File: src/rtl/riscv_pkg.sv
// Shared RV32I core parameters and datapath types.
package riscv_pkg;
  localparam int XLEN           = 32;
  localparam int REG_ADDR_WIDTH = 5;

  typedef logic [XLEN-1:0]           data_t;
  typedef logic [REG_ADDR_WIDTH-1:0] reg_addr_t;
endpackage

File: src/rtl/register_file.sv
// 32 x XLEN integer register file: two combinational read ports, one
// synchronous write port, x0 hardwired to zero.
module register_file
  import riscv_pkg::*;
(
  input  logic                      clk,
  input  logic                      rst_n,
  input  logic                      reg_write_enable,
  input  logic [REG_ADDR_WIDTH-1:0] rs1_addr,
  input  logic [REG_ADDR_WIDTH-1:0] rs2_addr,
  input  logic [REG_ADDR_WIDTH-1:0] rd_addr,
  input  logic [XLEN-1:0]           write_data,
  output logic [XLEN-1:0]           rs1_data,
  output logic [XLEN-1:0]           rs2_data
);

  localparam int NUM_REGS = 2**REG_ADDR_WIDTH;

  data_t regs_q [NUM_REGS];
  data_t regs_d [NUM_REGS];

  always_comb begin
    for (int i = 0; i < NUM_REGS; i++) begin
      regs_d[i] = regs_q[i];
    end
    if (reg_write_enable && (rd_addr != '0)) begin
      regs_d[rd_addr] = write_data;
    end
  end

  always_ff @(posedge clk or negedge rst_n) begin
    if (!rst_n) begin
      for (int i = 0; i < NUM_REGS; i++) begin
        regs_q[i] <= '0;
      end
    end else begin
      for (int i = 0; i < NUM_REGS; i++) begin
        regs_q[i] <= regs_d[i];
      end
    end
  end

  // No write bypass: reads see flop outputs, forwarding lives in the core.
  always_comb begin
    rs1_data = '0;
    if (rs1_addr != '0) begin
      rs1_data = regs_q[rs1_addr];
    end
  end

  always_comb begin
    rs2_data = '0;
    if (rs2_addr != '0) begin
      rs2_data = regs_q[rs2_addr];
    end
  end

endmodule

File: config.mk
export PLATFORM = ihp-sg13g2
export DESIGN_NAME = register_file
export DESIGN_NICKNAME = d
export VERILOG_FILES = /design/src/rtl/riscv_pkg.sv /design/src/rtl/register_file.sv
export SDC_FILE = /design/constraint.sdc
export NUM_CORES = 2
export LEC_CHECK = 0
export BUFFER_PORTS_ARGS = -buffer_cell sg13g2_buf_2
export CAP_MARGIN = 10
export CELL_PAD_IN_SITES_DETAIL_PLACEMENT = 2
export CELL_PAD_IN_SITES_GLOBAL_PLACEMENT = 2
export CORE_MARGIN = 17
export CORE_UTILIZATION = 54
export CTS_BUF_LIST = sg13g2_buf_4 sg13g2_buf_8
export CTS_CLUSTER_DIAMETER = 100
export DETAILED_ROUTE_END_ITERATION = 6
export PLACE_DENSITY = 0.95
export SYNTH_ARGS = -nofsm -noshare
export SYNTH_HDL_FRONTEND = slang
export SYNTH_SLANG_ARGS = --single-unit
export TNS_END_PERCENT = 5
File: constraint.sdc
create_clock -name clk -period 3.4 [get_ports clk]
set_clock_uncertainty 0.2 [all_clocks]
set_input_delay 0.68 -clock clk [delete_from_list [all_inputs] [get_ports clk]]
set_output_delay 0.68 -clock clk [all_outputs]
set_load 0.01 [all_outputs]
==> flow_summary.ini <==
[clocking]
clk_root_buffer_cell = sg13g2_buf_8
tritoncts_num_sinks = 992
tritoncts = done
cts_setup_buffers = 0
clock_latency_ns = 0.48
number_of_buffers_added_by_the_clock_tree_synthesis_step = 173
cts.hold.buffers_added = 0
clockBufferDepth = 4
clk_pin_slew_ns = 0.03
cts_resized = 0
cts_htree_levels = 5

[run]
max_cap_viol_count = 0

[drt]
topRoutingLayerUsed = Metal5
wirelength_mm = 353.7
drt-initial-drc-count = 6321
routed-wl-metal4_mm = 51.58
wl_metal3_mm = 138.1
route.detailed.wl_per_inst_um = 83.10
remaining_design_rule_violation_count = 0
route.antenna.remaining_nets = 0
route.detailed.vias_per_inst = 10.58
vias = 45008
drt_first_pass_iters = 5
metal2Wirelength_mm = 162.8

[timing]
setup_viol_count_final = 2
max-slew-margin-rel = 0.5612
setup_ws_ns = -0.08989
finalCriticalPeriod_ns = 3.490
fanout_violations = 1
final_period_utilization = 1.026
worst_pin_slew_ns = 1.100
timing_hold_violations_final = 0
achievable-frequency_ghz = 0.2865
final_max_slew_viol_count = 0

[floorplan]
die_width_um = 463.4
floorplan.die_area_um2 = 214800
core_area_um2 = 183300
rows = 113
top_level_ports = 114
die_h_um = 463.4
tap_cells = 0
initial_core_util = 0.5433

[worst_hold_path]
hold_class = reg -> reg

[finish]
finish.utilization = 0.5718
layout.area.seq_um2 = 48600
multi_input_area_um2 = 43790
regMostFlops = regs_q
layout_top_registers = regs_q (992)
layoutNonFillerInstCount = 4256
layout-drive-gt1-share = 0.1229
layout.filler_cells = 9141
area_delta_synth_final_pct = 5.244
num-nets-final = 4302
largest_register_ff_count = 992

[logic_synthesis]
share_of_the_synthesized_area_in_compound_gates_ao_oa_aoi_oai = 0.02774
syn_inst = 3589
postSynthAreaPerCell_um2 = 27.75
post_synth_mux_area_share = 0.3891
synth_comb_area_leader = multiplexers
syn_area_um2 = 99580
synth.yosys.seq_area_share = 0.4880
ys_seq_elements = 992
synth-simple-area-share = 0.02281
syn_nets = 3639
synthXorXnorAreaFrac = 0
yosysWarningCount = 1
count_of_unique_library_cells_instantiated_by_yosys = 32

[place]
dp_hpwl_mm = 213.3
globalplace.congestion = 0.4890
placed_cells = 4077
portBuffers = 113

[setup_path]
critPathMaxStageDelay_ns = 0.31
timing.critical_path.arrival_ns = 2.61
category_of_the_most_critical_setup_path = in -> out
critPathSlowestCell = sg13g2_nand2_1
worst-endpoint-required_ns = 2.52
crit_path_end_kind = output pin
path_cells = buf_2 > buf_8 > buf_8 > buf_1 > mux2_1 > a22oi_1 > o21ai_1 > a22oi_1 > nand2_1 > buf_2
worst-path-max-fanout = 8
start_kind = input port

[global_routing]
grt_pass1_wl_mm = 443.0
first_global_vias = 41793
globalRoute.totalOverflow = 0
grt_use_total = 0.1880
grt_max_degree = 17
antenna_found_initial = 3

[run_status]
failed_checks = max-fanout violations, negative setup slack
status = finished with violations

[power_and_ir_drop]
power_density_nw_per_um2 = 318.6
leakage_power_nw = 5684
fin_total_pwr_mw = 33.39
ir_drop_mv = 5.642
==> critical path: cells and delay by family <==
kind                   cells  cell delay [ns]
buffers and inverters      5             0.86
AND/OR/NAND/NOR            1             0.31
multiplexers               1             0.24
AO/OA/AOI/OAI              3             0.51
==> where the power goes <==
part | switching [mW] | internal (mW) | total (mW)
Sequential | 1.76 | 18.7 | 20.5
Clock | 3.62 | 3.86 | 7.48
Combinational | 2.60 | 2.82 | 5.43
Total | 7.99 | 25.4 | 33.4
==> path summary, 6_finish.rpt <==
check | from | end | slack, ns | cells after the start
min in group asynchronous | rst_n | regs_q[572]$_DFFE_PN0P_ | 0.62 | 2
setup / recovery | rs1_addr[0] | rs1_data[19] | -0.09 | 10
max in group asynchronous | rst_n | regs_q[726]$_DFFE_PN0P_ | 1.36 | 5
hold / removal | regs_q[482]$_DFFE_PN0P_ | regs_q[482]$_DFFE_PN0P_ | 0.14 | 1
setup reg to reg | regs_q[414]$_DFFE_PN0P_ | regs_q[414]$_DFFE_PN0P_ | 2.57 | 1
hold reg to reg | regs_q[482]$_DFFE_PN0P_ | regs_q[482]$_DFFE_PN0P_ | 0.14 | 1
==> kinds of logic after synthesis <==
logic type      after synthesis
mux                        1612
flops                       992
buf+inv                     471
simple gates                269
compound gates              245
==> Yosys cell counts <==
library cell        n  area (um2)
sg13g2_nand2b_1    32       290.3
sg13g2_a221oi_1    62       899.9
sg13g2_nand2_2      4       43.55
sg13g2_mux4_1     476       18140
sg13g2_and4_1       1       14.52
sg13g2_nand2b_2     2       29.03
sg13g2_nand3_1     15       136.1
sg13g2_nor2b_2      5       63.50
sg13g2_nor2b_1     16       145.2
sg13g2_buf_4       91        1321
sg13g2_nor3_2       2       32.66
sg13g2_or4_1        1       14.52
sg13g2_nor4_1       1       10.89
sg13g2_buf_2       55       499.0
sg13g2_a22oi_1    114        1237
sg13g2_nor2_1      54       391.9
sg13g2_buf_8      165        3892
sg13g2_or2_1        3       27.22
sg13g2_inv_1       11       59.88
sg13g2_nor4_2       2       43.55
sg13g2_and2_1      19       172.4
sg13g2_nor2_2       1       10.89
sg13g2_a21oi_1     26       235.9
sg13g2_dfrbpq_1   992       48600
sg13g2_nand3b_1     5       63.50
sg13g2_nor3_1       5       45.36
sg13g2_mux2_1    1136       20610
sg13g2_o21ai_1     43       390.1
sg13g2_nand4_1      1       10.89
sg13g2_buf_16       9       408.2
sg13g2_nand2_1    100       725.8
sg13g2_buf_1      140        1016
==> layer usage <==
metal / track usage / up-vias
Metal1: - / 16398
Metal2: 0.4720 / 23800
Metal3: 0.2646 / 4661
Metal4: 0.03852 / 149
Metal5: 0.0006586 / -
==> area by class of cell <==
cell class                 count  share of cell area
clock buffer                 177             0.03984
antenna                        2           0.0001039
timing repair buffer         948             0.07798
sequential                   992              0.4637
inverter                      11           0.0005713
multi-input combinational   2126              0.4178
==> cell usage in the layout, fill, tap and decap left out, types with 43 or more instances in the layout <==
| cell | Yosys | routed |
|---|---|---|
| sg13g2_mux2_1 | 1136 | 1136 |
| sg13g2_dfrbpq_1 | 992 | 992 |
| sg13g2_buf_1 | 140 | 618 |
| sg13g2_mux4_1 | 476 | 476 |
| sg13g2_buf_2 | 55 | 256 |
| sg13g2_buf_8 | 165 | 209 |
| sg13g2_a22oi_1 | 114 | 114 |
| sg13g2_nand2_1 | 100 | 100 |
| sg13g2_a221oi_1 | 62 | 62 |
| sg13g2_nor2_1 | 54 | 54 |
| sg13g2_o21ai_1 | 43 | 43 |
==> stage by stage <==
stage | TNS (ns) | worst slack [ns] | hold slack, ns | instance area (um2)
finish | -0.09128 | -0.08989 | 0.1403 | 104800
global route | -0.1701 | -0.1231 | 0.1396 | 104800
CTS | 0 | 0.08970 | 0.1346 | 104800
detailed placement | 0 | 0.2067 | 0.1218 | 100600
global placement | 0 | 0.2744 | 0.1183 | 100600
floorplan | 0 | 1.031 | 0.1083 | 99580
No activity file was read; power rests on OpenSTA's default activity.
